==> src/rtl/connect_four_move_ctrl_if.sv <==
`default_nettype none
// ============================================================================
// Module      : connect_four_move_ctrl_if
// Description : Board-storage and win-checker bus for the Connect Four move
//               controller.
//               master : the move controller (board read/write, check start)
//               slave  : board storage and win checker
//   rd_row/rd_col  board read address (master -> slave)
//   rd_data        cell at read address, same-cycle (slave -> master)
//   wr_en          one-cycle write strobe; wr_row/wr_col/wr_data write payload
//   chk_start      one-cycle pulse starting a win check at (wr_row, wr_col)
//   chk_done       checker finished; chk_win valid alongside it
// Revision    : 1.0 - initial release
// ============================================================================
interface connect_four_move_ctrl_if;
  logic [2:0] rd_row;
  logic [2:0] rd_col;
  logic [1:0] rd_data;
  logic       wr_en;
  logic [2:0] wr_row;
  logic [2:0] wr_col;
  logic [1:0] wr_data;
  logic       chk_start;
  logic       chk_done;
  logic       chk_win;

  modport master (
    output rd_row, rd_col, wr_en, wr_row, wr_col, wr_data, chk_start,
    input  rd_data, chk_done, chk_win
  );

  modport slave (
    input  rd_row, rd_col, wr_en, wr_row, wr_col, wr_data, chk_start,
    output rd_data, chk_done, chk_win
  );
endinterface
`default_nettype wire

==> src/rtl/connect_four_move_ctrl.sv <==
`default_nettype none
// ============================================================================
// Module      : connect_four_move_ctrl
// Description : Game-sequencing controller for the Connect Four datapath.
//               Conditions the three raw buttons (synchronise, debounce,
//               edge-detect), moves the cursor, finds the lowest empty cell
//               in the cursor column, writes the current player's piece,
//               runs the external win checker and tracks player/winner.
// Ports       :
//   clk_25MHz        system clock
//   rst_n            asynchronous active-low reset
//   move_right/left  raw cursor buttons, active high, asynchronous
//   drop_piece       raw drop button, active high, asynchronous
//   bus              board/checker bus (master side)
//   current_col      cursor column
//   current_player   01 player 1, 10 player 2
//   game_over        game finished (win or draw)
//   winner           00 none/draw, 01 P1, 10 P2
//   busy             high whenever the sequencer is not idle
// Revision    : 1.0 - initial release
// ============================================================================
module connect_four_move_ctrl #(
  parameter int ROWS         = 8,
  parameter int COLS         = 8,
  parameter int DEBOUNCE_CYC = 250000
) (
  input  wire logic                clk_25MHz,
  input  wire logic                rst_n,
  input  wire logic                move_right,
  input  wire logic                move_left,
  input  wire logic                drop_piece,
  connect_four_move_ctrl_if.master bus,
  output logic [2:0]               current_col,
  output logic [1:0]               current_player,
  output logic                     game_over,
  output logic [1:0]               winner,
  output logic                     busy
);

  localparam int               c_DB_W     = $clog2(DEBOUNCE_CYC + 1);
  localparam logic [c_DB_W-1:0] c_DB_LAST = c_DB_W'(DEBOUNCE_CYC - 1);
  localparam logic [6:0]       c_CELLS    = 7'(ROWS * COLS);
  localparam logic [2:0]       c_LAST_ROW = 3'(ROWS - 1);
  localparam logic [2:0]       c_LAST_COL = 3'(COLS - 1);
  localparam logic [1:0]       c_P1       = 2'b01;
  localparam logic [1:0]       c_P2       = 2'b10;

  // Button index: 0 right, 1 left, 2 drop.
  logic [2:0] w_btn_raw;
  logic [2:0] w_press;

  assign w_btn_raw = {drop_piece, move_left, move_right};

  // --------------------------------------------------------------------------
  // Button conditioning. The counter only runs while the synchronised sample
  // differs from the accepted level, so any return to the old level (a
  // bounce) restarts the qualification window.
  // --------------------------------------------------------------------------
  for (genvar g = 0; g < 3; g++) begin : g_btn
    logic              r_meta;
    logic              r_sync;
    logic              r_level;
    logic              r_level_d;
    logic [c_DB_W-1:0] r_cnt;

    always_ff @(posedge clk_25MHz or negedge rst_n) begin
      if (!rst_n) begin
        r_meta    <= 1'b0;
        r_sync    <= 1'b0;
        r_level   <= 1'b0;
        r_level_d <= 1'b0;
        r_cnt     <= '0;
      end else begin
        r_meta    <= w_btn_raw[g];
        r_sync    <= r_meta;
        r_level_d <= r_level;
        if (r_sync == r_level) begin
          r_cnt <= '0;
        end else if (r_cnt == c_DB_LAST) begin
          r_level <= r_sync;
          r_cnt   <= '0;
        end else begin
          r_cnt <= r_cnt + 1'b1;
        end
      end
    end

    assign w_press[g] = r_level & ~r_level_d;
  end

  // --------------------------------------------------------------------------
  // Sequencer
  // --------------------------------------------------------------------------
  typedef enum logic [2:0] {
    S_IDLE  = 3'd0,
    S_SCAN  = 3'd1,
    S_WRITE = 3'd2,
    S_CHECK = 3'd3,
    S_OVER  = 3'd4
  } state_t;

  state_t     r_state;
  logic [2:0] r_col;        // column latched for the move in progress
  logic [2:0] r_rd_row;
  logic [2:0] r_wr_row;
  logic       r_wr_en;
  logic       r_chk_start;
  logic [6:0] r_move_cnt;
  logic [2:0] r_cur_col;
  logic [1:0] r_player;
  logic       r_game_over;
  logic [1:0] r_winner;
  logic       r_busy;

  always_ff @(posedge clk_25MHz or negedge rst_n) begin
    if (!rst_n) begin
      r_state     <= S_IDLE;
      r_col       <= 3'd0;
      r_rd_row    <= 3'd0;
      r_wr_row    <= 3'd0;
      r_wr_en     <= 1'b0;
      r_chk_start <= 1'b0;
      r_move_cnt  <= 7'd0;
      r_cur_col   <= 3'd0;
      r_player    <= c_P1;
      r_game_over <= 1'b0;
      r_winner    <= 2'b00;
      r_busy      <= 1'b0;
    end else begin
      r_wr_en     <= 1'b0;
      r_chk_start <= 1'b0;
      case (r_state)
        S_IDLE: begin
          // Fixed priority: drop, then left, then right; losers are dropped.
          if (w_press[2]) begin
            r_col    <= r_cur_col;
            r_rd_row <= 3'd0;
            r_busy   <= 1'b1;
            r_state  <= S_SCAN;
          end else if (w_press[1]) begin
            if (r_cur_col != 3'd0) r_cur_col <= r_cur_col - 3'd1;
          end else if (w_press[0]) begin
            if (r_cur_col != c_LAST_COL) r_cur_col <= r_cur_col + 3'd1;
          end
        end
        S_SCAN: begin
          if (bus.rd_data == 2'b00) begin
            r_wr_row <= r_rd_row;
            r_wr_en  <= 1'b1;   // strobe is high for the single WRITE cycle
            r_state  <= S_WRITE;
          end else if (r_rd_row == c_LAST_ROW) begin
            r_busy  <= 1'b0;    // column full: move rejected
            r_state <= S_IDLE;
          end else begin
            r_rd_row <= r_rd_row + 3'd1;
          end
        end
        S_WRITE: begin
          r_chk_start <= 1'b1;  // high on the first CHECK cycle only
          if (r_move_cnt != c_CELLS) r_move_cnt <= r_move_cnt + 7'd1;
          r_state <= S_CHECK;
        end
        S_CHECK: begin
          if (bus.chk_done) begin
            if (bus.chk_win) begin
              r_winner    <= r_player;
              r_game_over <= 1'b1;
              r_state     <= S_OVER;
            end else if (r_move_cnt == c_CELLS) begin
              r_winner    <= 2'b00;
              r_game_over <= 1'b1;
              r_state     <= S_OVER;
            end else begin
              r_player <= (r_player == c_P1) ? c_P2 : c_P1;
              r_busy   <= 1'b0;
              r_state  <= S_IDLE;
            end
          end
        end
        S_OVER: begin
          r_state <= S_OVER;    // only rst_n leaves
        end
        default: begin
          r_busy  <= 1'b0;
          r_state <= S_IDLE;
        end
      endcase
    end
  end

  assign bus.rd_row    = r_rd_row;
  assign bus.rd_col    = r_col;
  assign bus.wr_en     = r_wr_en;
  assign bus.wr_row    = r_wr_row;
  assign bus.wr_col    = r_col;
  assign bus.wr_data   = r_player;
  assign bus.chk_start = r_chk_start;

  assign current_col    = r_cur_col;
  assign current_player = r_player;
  assign game_over      = r_game_over;
  assign winner         = r_winner;
  assign busy           = r_busy;

endmodule
`default_nettype wire

==> src/flat_wrapper.sv <==
// flat-port wrapper written by rule: the top's interface ports become plain ports
module connect_four_move_ctrl_flat 
#(
  parameter int ROWS         = 8,
  parameter int COLS         = 8,
  parameter int DEBOUNCE_CYC = 250000
)
  (clk_25MHz, rst_n, move_right, move_left, drop_piece, current_col, current_player, game_over, winner, busy, bus_rd_row, bus_rd_col, bus_wr_en, bus_wr_row, bus_wr_col, bus_wr_data, bus_chk_start, bus_rd_data, bus_chk_done, bus_chk_win);
  connect_four_move_ctrl_if bus_i ();
  input  wire logic clk_25MHz;
  input  wire logic rst_n;
  input  wire logic move_right;
  input  wire logic move_left;
  input  wire logic drop_piece;
  output logic [2:0] current_col;
  output logic [1:0] current_player;
  output logic game_over;
  output logic [1:0] winner;
  output logic busy;
  output wire logic [$bits(bus_i.rd_row)-1:0] bus_rd_row;
  output wire logic [$bits(bus_i.rd_col)-1:0] bus_rd_col;
  output wire logic [$bits(bus_i.wr_en)-1:0] bus_wr_en;
  output wire logic [$bits(bus_i.wr_row)-1:0] bus_wr_row;
  output wire logic [$bits(bus_i.wr_col)-1:0] bus_wr_col;
  output wire logic [$bits(bus_i.wr_data)-1:0] bus_wr_data;
  output wire logic [$bits(bus_i.chk_start)-1:0] bus_chk_start;
  input wire logic [$bits(bus_i.rd_data)-1:0] bus_rd_data;
  input wire logic [$bits(bus_i.chk_done)-1:0] bus_chk_done;
  input wire logic [$bits(bus_i.chk_win)-1:0] bus_chk_win;
  assign bus_rd_row = bus_i.rd_row;
  assign bus_rd_col = bus_i.rd_col;
  assign bus_wr_en = bus_i.wr_en;
  assign bus_wr_row = bus_i.wr_row;
  assign bus_wr_col = bus_i.wr_col;
  assign bus_wr_data = bus_i.wr_data;
  assign bus_chk_start = bus_i.chk_start;
  assign bus_i.rd_data = bus_rd_data;
  assign bus_i.chk_done = bus_chk_done;
  assign bus_i.chk_win = bus_chk_win;
  connect_four_move_ctrl #(.ROWS(ROWS), .COLS(COLS), .DEBOUNCE_CYC(DEBOUNCE_CYC)) u_core (.clk_25MHz(clk_25MHz), .rst_n(rst_n), .move_right(move_right), .move_left(move_left), .drop_piece(drop_piece), .bus(bus_i), .current_col(current_col), .current_player(current_player), .game_over(game_over), .winner(winner), .busy(busy));
endmodule
==> config.mk <==
export PLATFORM = asap7
export DESIGN_NAME = connect_four_move_ctrl_flat
export DESIGN_NICKNAME = d
export VERILOG_FILES = /design/src/rtl/connect_four_move_ctrl_if.sv /design/src/rtl/connect_four_move_ctrl.sv /design/src/flat_wrapper.sv
export SDC_FILE = /design/constraint.sdc
export NUM_CORES = 1
export LEC_CHECK = 0
export BUFFER_PORTS_ARGS = -buffer_cell BUFx2_ASAP7_75t_R
export CAP_MARGIN = 20
export CORE_ASPECT_RATIO = 0.6
export CORE_MARGIN = 1.5
export CORE_UTILIZATION = 43
export CORNER = BC
export CTS_BUF_LIST = BUFx4_ASAP7_75t_R BUFx8_ASAP7_75t_R
export CTS_CLUSTER_SIZE = 12
export DETAILED_ROUTE_END_ITERATION = 16
export PLACE_DENSITY_LB_ADDON = 0.2
export SYNTH_ARGS = -nofsm -noshare
export SYNTH_HDL_FRONTEND = slang
export SYNTH_SLANG_ARGS = --single-unit
export TNS_END_PERCENT = 50
==> constraint.sdc <==
# times in ps, capacitances in fF
create_clock -name clk_25MHz -period 250 [get_ports clk_25MHz]
set_clock_uncertainty 10 [all_clocks]
set_input_delay 12.5 -clock clk_25MHz [delete_from_list [all_inputs] [get_ports clk_25MHz]]
set_output_delay 12.5 -clock clk_25MHz [all_outputs]
set_load 0.5 [all_outputs]
# After elaboration in Yosys (flattened, before gate mapping)
# Index checks and enable logic that the tools add are counted.
# totals
reg_bits	96
in_bits	9
output_inout_bits	25
# op_classes
addsub	7
eq_ne	24
n_reduce_logical	20
bitwise	13
n_mux	36
# ops
op	count
18-bit two-way mux	6
18-bit by 1-bit adder with 18-bit output (second input constant)	3
18-bit equality test (second input constant)	3
3-bit two-way mux	13
3-bit case mux with 5 select lines	1
2-bit != test (second input constant)	6
2-bit AND reduction	6
1-bit two-way mux	11
1-bit inverter	10
4-bit AND reduction	2
2-bit nonzero test	4
7-bit by 1-bit adder with 7-bit output (second input constant)	1
7-bit equality test (second input constant)	1
7-bit != test (second input constant)	1
7-bit AND reduction	1
3-bit by 1-bit adder with 3-bit output (second input constant)	2
3-bit by 2-bit equality test with 1-bit output (second input constant)	2
3-bit equality test (second input constant)	2
2-bit two-way mux	3
3-bit case mux with 2 select lines	1
3-bit AND reduction	2
5-bit AND reduction	1
2-bit by 1-bit != test with 1-bit output (second input constant)	2
1-bit case mux with 4 select lines	1
other kinds (11)	15

# Longest topological paths before layout
# Gate-level depths: netlist of the first run.
# logic_depth
word_depth	5
depth_mapped	6
depth_no_buf	5

# Least setup slack after synthesis of the first run
# OpenSTA, ideal clock, no wires.
# synth_timing
path_type	flip-flop to flip-flop
from	register u_core.g_btn[2].r_cnt[0]
to	register u_core.g_btn[2].r_cnt[14]
t_arrival_ps	219.1
path_slack_ps	6.3
stages_incl_launch_ff	7
path_buffers	1
synth_period_minus_slack_ps	243.7
required_time_ps	225.4
path_cell_list	DFFASRHQNx1 > OR5x1 > OR5x1 > BUFx3 > OR4x1 > XOR2x2 > AND2x4
# synth_via
elab_chain_cells	3
elab_cells_between_ends	4
# synth_rtl
element	line_no	rtl
start: declaration	connect_four_move_ctrl.sv:64	logic [c_DB_W-1:0] r_cnt;
start signal: assignment	connect_four_move_ctrl.sv:83	r_cnt <= r_cnt + 1'b1;
18-bit by 1-bit adder with 18-bit output or 18-bit equality test (tied branches)	connect_four_move_ctrl.sv:83, connect_four_move_ctrl.sv:79	
18-bit two-way mux (*)	connect_four_move_ctrl.sv:79	end else if (r_cnt == c_DB_LAST) begin
18-bit two-way mux (*)	connect_four_move_ctrl.sv:77	if (r_sync == r_level) begin
# Every way passes the cells marked *; elsewhere a longest branch is shown, timed or not.
# A chain may end at the register's enable or synchronous reset.

# Worst setup path in the final report of the first run
# layout_timing
from	register u_core.g_btn[1].r_cnt[2]
to	register u_core.g_btn[1].r_cnt[15]
# layout_via
elab_chain_cells	3
elab_cells_between_ends	4
# layout_rtl
element	line_no
start: declaration	connect_four_move_ctrl.sv:64
start signal: assignment	connect_four_move_ctrl.sv:83
18-bit by 1-bit adder with 18-bit output or 18-bit equality test (tied branches)	connect_four_move_ctrl.sv:83, connect_four_move_ctrl.sv:79
18-bit two-way mux (*)	connect_four_move_ctrl.sv:79
18-bit two-way mux (*)	connect_four_move_ctrl.sv:77
# Marks and branches as above.

==> results of run 1 <==
==> sequential cells by signal (all words and copies together), names as in the netlist, 2 cells and up <==
signal,flops
u_core.bus.wr_data,2
u_core.g_btn.r_meta,3
u_core.g_btn.r_sync,3
u_core.current_col,3
u_core.winner,2
u_core.r_state,3
u_core.bus.rd_col,3
u_core.r_move_cnt,7
u_core.bus.wr_row,3
u_core.g_btn.r_level,3
u_core.bus.rd_row,3
u_core.g_btn.r_cnt,54
u_core.g_btn.r_level_d,3
==> cell type report <==
class                   instances  area share (%)
repair buffers                 79           7.533
inverters                      52           2.859
well taps                      70           2.566
clock inverters                 5          0.8614
clock buffers                  11           1.503
tie cells                      96           5.279
multi-input cells             269           33.65
flip-flops and latches         96           45.75
==> through the flow <==
stage | setup slack, ps | instance area, um^2 | instances
global route | 16.41 | 79.55 | 678
detailed placement | 23.95 | 75.19 | 628
floorplan | 6.348 | 70.45 | 524
CTS | 21.06 | 79.48 | 677
global placement | 28.43 | 75.19 | 628
finish | 19.82 | 79.55 | 678
==> cell usage in the layout, fill, tap and decap left out, types with 2 or more instances in the layout <==
cell and count:
OR2x2 17, INVx5 3, BUFx2 67, NAND2x1 49, OAI22x1 2, OA211x2 3
XOR2x2 13, OR5x1 8, AND3x1 49, OR3x1 31, OA21x2 14, AND4x1 11
BUFx4 10, OR4x1 13, AND5x1 2, XNOR2x2 7, INVx1 52, BUFx3 11
DFFASRHQNx1 96, OAI21x1 14, AO32x1 2, AND2x2 17, TIEHIx1 96, NOR2x1 10
AO21x1 3
==> worst paths after layout <==
check                                          from                        end  slack [ps]  cells past startpoint
setup / recovery           u_core.g_btn[1].r_cnt[2]  u_core.g_btn[1].r_cnt[15]          20                      5
hold / removal                       bus_rd_data[1]           u_core.bus.wr_en           2                      5
setup reg to reg           u_core.g_btn[1].r_cnt[2]  u_core.g_btn[1].r_cnt[15]          20                      5
hold reg to reg              u_core.g_btn[0].r_meta     u_core.g_btn[0].r_sync          20                      1
max in group asynchronous                     rst_n   u_core.g_btn[0].r_cnt[7]         178                      6
min in group asynchronous                     rst_n           u_core.winner[1]          11                      6
==> power groups by stage <==
stage | registers (mW) | clock network, mW | logic (mW)
3_5_place_dp | 0.552 | 0 | 0.333
4_1_cts | 0.539 | 0.343 | 0.356
3_3_place_gp | 0.550 | 0 | 0.330
2_1_floorplan | 0.545 | 0 | 0.251
5_1_grt | 0.545 | 0.359 | 0.376
6_report | 0.539 | 0.336 | 0.354
==> repair_timing <==
action / CTS / global route
setup buffers: 0 / 0
hold buffers: 33 / 1
endpoints found under the hold margin: 70 / 1
==> layer usage <==
metal | part of all wire (%) | wire, um | global-route usage, % | vias to the layer above
M1 | - | - | - | 1684
M2 | 45 | 515 | 15.57 | 2499
M3 | 45 | 511 | 10.37 | 208
M4 | 7.6 | 86 | 1.853 | 28
M5 | 1.9 | 21 | 1.186 | 0
M6 | 0 | 0 | 0 | 0
M7 | 0 | 0 | 0 | -
==> worst reg2reg max path: cells and delay by family, from the launching register on <==
kind             cells  stage delay (ps)
XOR/XNOR             1               24
flip-flops           1               54
AND/OR/NAND/NOR      4              132
==> cells by family (layout without fill, tap and decap cells) <==
logic type	Yosys count	count (layout)	synth area share [%]
AO/OA/AOI/OAI	40	40	6.774
buffers and inverters	63	147	4.662
AND/OR/NAND/NOR	208	208	28.50
other	1	96	0.06598
flip-flops	96	96	54.89
XOR/XNOR	21	21	5.102
==> summary.txt, run 1 <==
Placement
  – Port buffer count: 33
  – RD Place Congestion: 0.5426
  – Detailed placer's ending HPWL: 824.9 um

STA
  – RSZ-0062 raised after global routing: false
  – Fin. max-slew vios: 0
  – Setup-failing EPs final: 0
  – Max frequency: 4344 MHz
  – Hold Vio Cnt, Final: 0
  – Tightest Pin Transition: 92.56 ps
  – Worst hold margin: 2.369 ps
  – Rel. slew slack: 71.08%
  – Tmin final: 230.2 ps
  – Fin crit share: 92.07%
  – Setup TNS: 0 ps

Worst hold path
  – Worst hold path type: in -> reg

Die
  – IO Pins: 34
  – Initial Util: 43.89%
  – Cell row count: 35
  – Die ar.: 240.1 um^2
  – Core Region: 151.0 um^2
  – Die Width: 19.03 um
  – Die Y: 12.62 um

Job
  – Max-cap viol count: 0

Setup path
  – CP arrival: 259 ps
  – Crit path max-delay family: simple AND/OR/NAND/NOR gates
  – Slowest CP cell: DFFASRHQNx1
  – Worst-path cell chain: OR5x1 -> OR3x1 -> OR4x1 -> XNOR2x2 -> AND2x2
  – Worst Setup Path Type: reg -> reg
  – Critical Path RT: 279 ps
  – Startpoint Class: register
  – Peak per-stage delay on the critical path: 54 ps
  – CP Capture Type: register
  – Worst path bufs/invs: 0
  – Crit-path max FO: 6

Synthesis
  – Fraction of registers with async set/reset: 100.0%
  – Synth area leaders: DFFASRHQNx1 55%, AND3x1 6.5%, NAND2x1 6.5%, OR3x1 4.1%, INVx1 3.4%
  – Register area share after synthesis: 54.89%
  – Yosys top cell area share: 54.89%
  – Ys Warns: 1
  – Yosys top cell by area: DFFASRHQNx1
  – Post-Syn Instances: 429
  – Cell with the most instances after synthesis: DFFASRHQNx1
  – Post-synth top cells: 96 x DFFASRHQNx1, 52 x INVx1, 49 x AND3x1, 49 x NAND2x1, 31 x OR3x1
  – Synth unique cells: 27
  – Synthesized cell area: 66.30 um^2
  – #FFs+latches synth: 96
  – Top FF cell, synth: DFFASRHQNx1
  – Mapped Avg Cell Area: 0.1545 um^2

Clock tree
  – Clock-pin slew on the worst setup and hold paths: 24 ps
  – H-Tree Depth: 3
  – Clk Latency, worst-skew pair: 51 ps
  – Clock sink count: 96
  – Clock Tree Root: BUFx4
  – Clk buf depth: 2
  – TritonCTS clock tree: built
  – CTS resizes: 0
  – Inserted Clock Buffers: 9

Detailed routing
  – Via count: 4419
  – Final ANT Viol Nets: 0
  – DRC: 0
  – Vias per inst: 6.518
  – WL/cell: 1.674 um
  – Initial DRC count: 151
  – TritonRoute pass-1 iters: 4
  – Total Wirelength: 1.135 mm

Pwr
  – Design Power: 1.229 mW
  – Worst VDD drop: 6992 uV
  – Power density over cell area: 15450 mW/mm^2
  – Logic pwr share: 28.8%
  – Sw Share: 36.56%
  – Sw power: 449.3 uW
  – Internal power: 779.4 uW
  – Static leakage: 36.51 nW
  – Reg power frac: 43.9%
  – Clock Power Share: 27.3%

Global routing
  – Gr usage total: 5.874%
  – Vias in the first global route: 4047
  – Total grt overflow: 0
  – Largest net degree at the start of global routing: 43
  – First-pass GRT wire length: 1.898 mm

Finish
  – Layout area overhead: 19.99%
  – Fill count: 793
  – Fin nets: 612
  – Fin util: 52.66%
  – Layout cell share with drive strength beyond 1: 27.47%
  – Area of the multi-input gates: 26.77 um^2
  – Antenna fix cells: 0
  – FF/Latch Area: 36.39 um^2

Status
  – Status: completed
Note: power is estimated with default switching activity, not from simulation.
==> inputs of run 2 (changes only) <==
--- a/config.mk
+++ b/config.mk
@@ -5,13 +5,14 @@
 export SDC_FILE = /design/constraint.sdc
 export NUM_CORES = 1
 export LEC_CHECK = 0
-export BUFFER_PORTS_ARGS = -buffer_cell BUFx2_ASAP7_75t_R
+export BUFFER_PORTS_ARGS = -buffer_cell BUFx3_ASAP7_75t_R
 export CAP_MARGIN = 20
 export CORE_ASPECT_RATIO = 0.6
 export CORE_MARGIN = 1.5
 export CORE_UTILIZATION = 43
 export CORNER = BC
 export CTS_BUF_LIST = BUFx4_ASAP7_75t_R BUFx8_ASAP7_75t_R
+export CTS_CLUSTER_DIAMETER = 25
 export CTS_CLUSTER_SIZE = 12
 export DETAILED_ROUTE_END_ITERATION = 16
 export PLACE_DENSITY_LB_ADDON = 0.2
==> summary.txt, run 2 (synthesis gave the netlist of run 1 again) <==
Finish
  – Top reg by flops: u_core.g_btn.r_cnt
  – Antenna fix cells: 0 (unchanged)
  – Max FFs per register: 54 (unchanged)
  – Layout area overhead: 19.68%
  – Layout cell share with drive strength beyond 1: 26.99% (-0.48 points)
  – Most frequent cells in the layout: 96 x DFFASRHQNx1, 96 x TIEHIx1, 52 x INVx1
  – Fin nets: 609 (-0.49%)
  – Top Registers: u_core.g_btn.r_cnt: 54 flops, u_core.r_move_cnt: 7 flops

Global routing
  – First-pass GRT wire length: 1.964 mm (+3.5%)
  – Gr usage total: 6.011% (+0.14 points)
  – Total grt overflow: 0 (unchanged)
  – Largest net degree at the start of global routing: 53 (+23%)
  – Vias in the first global route: 4139 (+2.3%)

Placement
  – RD Place Congestion: 0.5472 (+0.85%)
  – Detailed placer's ending HPWL: 828.2 um (+0.40%)
  – Port buffer count: 33 (unchanged)

Pwr
  – Static leakage: 36.93 nW (+1.2%)
  – Logic pwr share: 30.6% (+1.8 points)
  – Power density over cell area: 15280 mW/mm^2 (-1.1%)
  – Sw power: 438.6 uW (-2.4%)
  – Sw Share: 36.18% (-0.39 points)
  – Internal power: 773.7 uW (-0.73%)
  – Reg power frac: 44.4% (+0.5 points)
  – Design Power: 1.212 mW (-1.3%)
  – Worst VDD drop: 8313 uV (+19%)
  – Clock Power Share: 25.0% (-2.3 points)

Detailed routing
  – DRC: 0 (unchanged)
  – Via count: 4400 (-0.43%)
  – WL/cell: 1.709 um (+2.1%)
  – Initial DRC count: 107 (-29%)
  – Total Wirelength: 1.152 mm (+1.5%)
  – Vias per inst: 6.528 (+0.16%)
  – TritonRoute pass-1 iters: 4 (unchanged)
  – Final ANT Viol Nets: 0 (unchanged)

Die
  – Core Region: 151.0 um^2 (unchanged)
  – Die ar.: 240.1 um^2 (unchanged)
  – IO Pins: 34 (unchanged)
  – Initial Util: 43.89% (unchanged)
  – Cell row count: 35 (unchanged)
  – Die Y: 12.62 um (unchanged)
  – Die Width: 19.03 um (unchanged)

STA
  – Fin. max-slew vios: 0 (unchanged)
  – Setup-failing EPs final: 0 (unchanged)
  – Rel. slew slack: 42.12% (-29 points)
  – Max frequency: 4319 MHz (-0.59%)
  – Hold Vio Cnt, Final: 0 (unchanged)
  – Setup TNS: 0 ps (unchanged)
  – RSZ-0062 raised after global routing: false
  – Tmin final: 231.5 ps (+1.360 ps)
  – Worst hold margin: 0.6105 ps (-1.758 ps)
  – Fin crit share: 92.62% (+0.54 points)
  – Tightest Pin Transition: 185.2 ps (+92.66 ps)

Worst hold path
  – Worst hold path type: in -> async

Clock tree
  – Inserted Clock Buffers: 9 (unchanged)
  – TritonCTS clock tree: built
  – H-Tree Depth: 3 (unchanged)
  – Postcts setup bufs: 0 (unchanged)
  – Clock Tree Root: BUFx4
  – Clock-pin slew on the worst setup and hold paths: 21 ps (-2 ps)
  – Clk buf depth: 2 (unchanged)
  – Clock sink count: 96 (unchanged)
  – Clk Latency, worst-skew pair: 49 ps (about the same)

Setup path
  – Critical Path RT: 275 ps (-4 ps)
  – Worst Setup Path Type: reg -> reg
  – Slowest CP cell: DFFASRHQNx1
  – Startpoint Class: register
  – Crit-path max FO: 6 (unchanged)
  – CP arrival: 257 ps (-2 ps)
  – Crit path max-delay family: simple AND/OR/NAND/NOR gates
  – CP Capture Type: register
  – Worst-path cell chain: OR5x1 -> OR5x1 -> BUFx3 -> OR3x1 -> NAND2x1 -> AND3x1
  – Worst path bufs/invs: 1 (+1)
  – Peak per-stage delay on the critical path: 54 ps (about the same)
  – CP dominant cell by count: OR5x1

Job
  – Max-cap viol count: 0 (unchanged)

Status
  – Status: completed
run 2: cell count changes in the layout (fill, tap and decap cells not counted):
cell / before / now
BUFx8: 1 / 0
INVx3: 0 / 2
BUFx2: 67 / 32
CKINVDCx5p33: 1 / 0
INVx5: 3 / 2
BUFx3: 11 / 43
run 2: stage by stage:
stage                     utilization, %  cell area (um^2)  std cells  worst slack [ps]
after floorplan                        -             70.45        524             6.348
after global placement             50.04             75.58        627             26.59
after detailed placement           50.04             75.58        627             22.13
after CTS                          52.53             79.34        674             19.25
after global routing               52.53             79.34        674             13.39
final                              52.53             79.34        674             18.46
run 2: area by class of cell:
class / count / area [um^2]
fill: 810 / 71.70
sequential: 96 / 36.39
multi-input combinational: 269 / 26.77
timing repair buffer: 76 / 6.240
tie: 96 / 4.199
inverter: 52 / 2.274
tap: 70 / 2.041
clock buffer: 10 / 1.021
clock inverter: 5 / 0.4082
run 2: path summary, 6_finish.rpt:
kind | cells after the start | startpoint | endpoint | slack, ps
min in group clk_25MHz | 5 | bus_chk_win | u_core.winner[0] | 3
worst min-delay path | 5 | rst_n | u_core.g_btn[0].r_cnt[4] | 0.6
worst max register to register | 6 | u_core.g_btn[2].r_cnt[2] | u_core.g_btn[2].r_cnt[13] | 18
worst max-delay path | 6 | u_core.g_btn[2].r_cnt[2] | u_core.g_btn[2].r_cnt[13] | 18
worst min register to register | 1 | u_core.g_btn[0].r_meta | u_core.g_btn[0].r_sync | 21
max in group asynchronous | 5 | rst_n | u_core.bus.wr_data[0] | 134
run 2: worst reg2reg max path, stage delays in order, from the launching register on:
cell	delay [ps]
DFFASRHQNx1	54
OR5x1	38
OR5x1	42
BUFx3	21
OR3x1	25
NAND2x1	9
AND3x1	19
run 2: power by group through the flow:
stage	sequential (mW)	combinational (mW)	clock [mW]
4_1_cts	0.539	0.373	0.310
5_1_grt	0.545	0.394	0.326
3_5_place_dp	0.551	0.351	0
6_report	0.538	0.371	0.303
3_3_place_gp	0.550	0.347	0
2_1_floorplan	0.545	0.251	0
run 2: what timing repair did:
| action | CTS | global route |
|---|---|---|
| resized for setup | 0 | 0 |
| hold buffers | 32 | 0 |
| hold endpoints to repair | 70 | 0 |
run 2: per-layer routing:
metal / vias up / track usage (%) / wire length (um)
M1: 1678 / - / -
M2: 2498 / 15.79 / 518
M3: 196 / 10.64 / 519
M4: 28 / 1.837 / 92
M5: 0 / 1.386 / 21
M6: 0 / 0 / 0
M7: - / 0 / 0
==> inputs of run 3 (changes only) <==
--- a/config.mk
+++ b/config.mk
@@ -16,6 +16,7 @@
 export CTS_CLUSTER_SIZE = 12
 export DETAILED_ROUTE_END_ITERATION = 16
 export PLACE_DENSITY_LB_ADDON = 0.2
+export REMOVE_ABC_BUFFERS = 1
 export SYNTH_ARGS = -nofsm -noshare
 export SYNTH_HDL_FRONTEND = slang
 export SYNTH_SLANG_ARGS = --single-unit
==> summary.txt, run 3 (synthesis gave the netlist of run 1 again) <==
Finish
  – Fin util: 52.66% (+0.14 points)
  – Layout area overhead: 19.99%
  – Fin nets: 609 (unchanged)
  – Max FFs per register: 54 (unchanged)
  – Antenna fix cells: 0 (unchanged)
  – Final design instance area without fill: 79.55 um^2 (+0.26%)
  – Most frequent cells in the layout: 96 x DFFASRHQNx1, 96 x TIEHIx1, 52 x INVx1
  – Top Registers: u_core.g_btn.r_cnt: 54 flops, u_core.r_move_cnt: 7 flops
  – Top reg by flops: u_core.g_btn.r_cnt
  – Layout cell share with drive strength beyond 1: 26.99% (unchanged)

Die
  – Core Region: 151.0 um^2 (unchanged)
  – IO Pins: 34 (unchanged)
  – Die Width: 19.03 um (unchanged)
  – Die Y: 12.62 um (unchanged)
  – Initial Util: 43.89% (unchanged)
  – Die ar.: 240.1 um^2 (unchanged)
  – Cell row count: 35 (unchanged)

Global routing
  – Largest net degree at the start of global routing: 48 (-9.4%)
  – Vias in the first global route: 4088 (-1.2%)
  – First-pass GRT wire length: 1.906 mm (-3.0%)
  – Total grt overflow: 0 (unchanged)
  – Gr usage total: 5.900% (-0.11 points)

STA
  – Max frequency: 4312 MHz (-0.15%)
  – Tmin final: 231.9 ps (+0.3510 ps)
  – Setup TNS: 0 ps (unchanged)
  – RSZ-0062 raised after global routing: false
  – Fin crit share: 92.76% (+0.14 points)
  – Tightest Pin Transition: 179.6 ps (-5.630 ps)
  – Setup-failing EPs final: 0 (unchanged)
  – Hold Vio Cnt, Final: 0 (unchanged)
  – Fin. max-slew vios: 0 (unchanged)
  – Rel. slew slack: 43.88% (+1.8 points)

Setup path
  – Worst Setup Path Type: reg -> reg
  – Reg-to-reg endpoint: u_core.g_btn[2].r_cnt[13]
  – Startpoint Class: register
  – Reg2reg setup slack: 18 ps (about the same)
  – Crit-path max FO: 6 (unchanged)
  – R2R depth: 6 (unchanged)
  – CP Capture Type: register
  – CP arrival: 257 ps (about the same)
  – Critical Path RT: 275 ps (about the same)
  – Worst r2r src: u_core.g_btn[2].r_cnt[2]

Placement
  – Port buffer count: 33 (unchanged)
  – Detailed placer's ending HPWL: 826.6 um (-0.19%)
  – Placed Area: 75.58 um^2 (unchanged)
  – RD Place Congestion: 0.5562 (+1.6%)

Worst hold path
  – Hold Path Sink: u_core.winner[0]
  – Hold_sp: bus_chk_win
  – Worst hold path type: in -> reg
  – Hold path depth: 5

Pwr
  – Worst VDD drop: 7234 uV (-13%)
  – Static leakage: 37.13 nW (+0.54%)
  – Power density over cell area: 15530 mW/mm^2 (+1.7%)
  – Design Power: 1.236 mW (+1.9%)

Detailed routing
  – WL/cell: 1.672 um (-2.2%)
  – Final ANT Viol Nets: 0 (unchanged)
  – Initial DRC count: 150 (+40%)
  – Vias per inst: 6.522 (about the same)
  – Total Wirelength: 1.127 mm (-2.2%)
  – Via count: 4396 (-0.091%)
  – TritonRoute pass-1 iters: 3 (-1)
  – DRC: 0 (unchanged)

Clock tree
  – Clock-pin slew on the worst setup and hold paths: 21 ps (about the same)
  – H-Tree Depth: 3 (unchanged)
  – Postcts setup bufs: 0 (unchanged)
  – Clk buf depth: 2 (unchanged)
  – Inserted Clock Buffers: 9 (unchanged)
  – Clock sink count: 96 (unchanged)
  – Clock Tree Root: BUFx4
  – Clk Latency, worst-skew pair: 49 ps (about the same)
  – TritonCTS clock tree: built

Job
  – Max-cap viol count: 0 (unchanged)

Status
  – Status: completed
[run 3: cell types whose count changed in the layout (fill, tap and decap cells not counted), sizes merged]
| cell | previous run | this run |
|---|---|---|
| BUF | 86 | 88 |
| INV | 57 | 55 |
[run 3: worst max-delay path by stage]
| stage | slack, ps | cells after the start | endpoint | start |
|---|---|---|---|---|
| 2_1_floorplan | 4 | 5 | u_core.g_btn[2].r_cnt[14] | u_core.g_btn[2].r_cnt[0] |
| 3_3_place_gp | 27 | 6 | u_core.g_btn[2].r_cnt[13] | u_core.g_btn[2].r_cnt[2] |
| 3_5_place_dp | 23 | 6 | u_core.g_btn[2].r_cnt[11] | u_core.g_btn[2].r_cnt[2] |
| 4_1_cts | 21 | 6 | u_core.g_btn[2].r_cnt[13] | u_core.g_btn[2].r_cnt[2] |
| 5_1_grt | 14 | 6 | u_core.g_btn[2].r_cnt[13] | u_core.g_btn[2].r_cnt[2] |
| 6_report | 18 | 6 | u_core.g_btn[2].r_cnt[13] | u_core.g_btn[2].r_cnt[2] |
[run 3: critical path, stage by stage (launching register included)]
cell	delay [ps]
DFFASRHQNx1	53
OR5x1	38
OR5x1	42
BUFx3	21
OR3x1	25
NAND2x1	9
AND3x1	19
[run 3: timing repair]
action                                 in CTS  in global routing
hold buffers                               32                  0
endpoints found under the hold margin      65                  0
gates resized for setup                     0                  0
[run 3: power by group]
part           internal, mW  leakage, nW  switching (mW)  total [mW]
Clock                 0.145         1.26           0.183       0.328
Sequential            0.468         10.0          0.0699       0.538
Combinational         0.197         25.8           0.172       0.369
[run 3: cell type report]
type                       instances  area (um^2)
fill                             821        71.50
sequential                        96        36.39
multi-input combinational        269        26.77
timing repair buffer              76        6.240
tie                               96        4.199
inverter                          52        2.274
tap                               70        2.041
clock buffer                      12        1.443
clock inverter                     3       0.1895
[run 3: metal layers]
metal  share of wire, %  routed length, um  global-route usage (%)
M7                    0                  0                       0
M6                    0                  0                       0
M5                  2.1                 24                   1.352
M4                  6.6                 74                   1.821
M3                   45                502                   10.36
M2                   47                525                   15.62
[run 3: per-stage QoR]
stage	std cells	hold slack (ps)	setup WS [ps]
after floorplan	513	-23.29	4.479
after global routing	674	0.8972	13.53
after detailed placement	627	2.794	23.21
final	674	1.290	18.11
after CTS	674	0.3366	20.64
after global placement	627	2.708	26.61
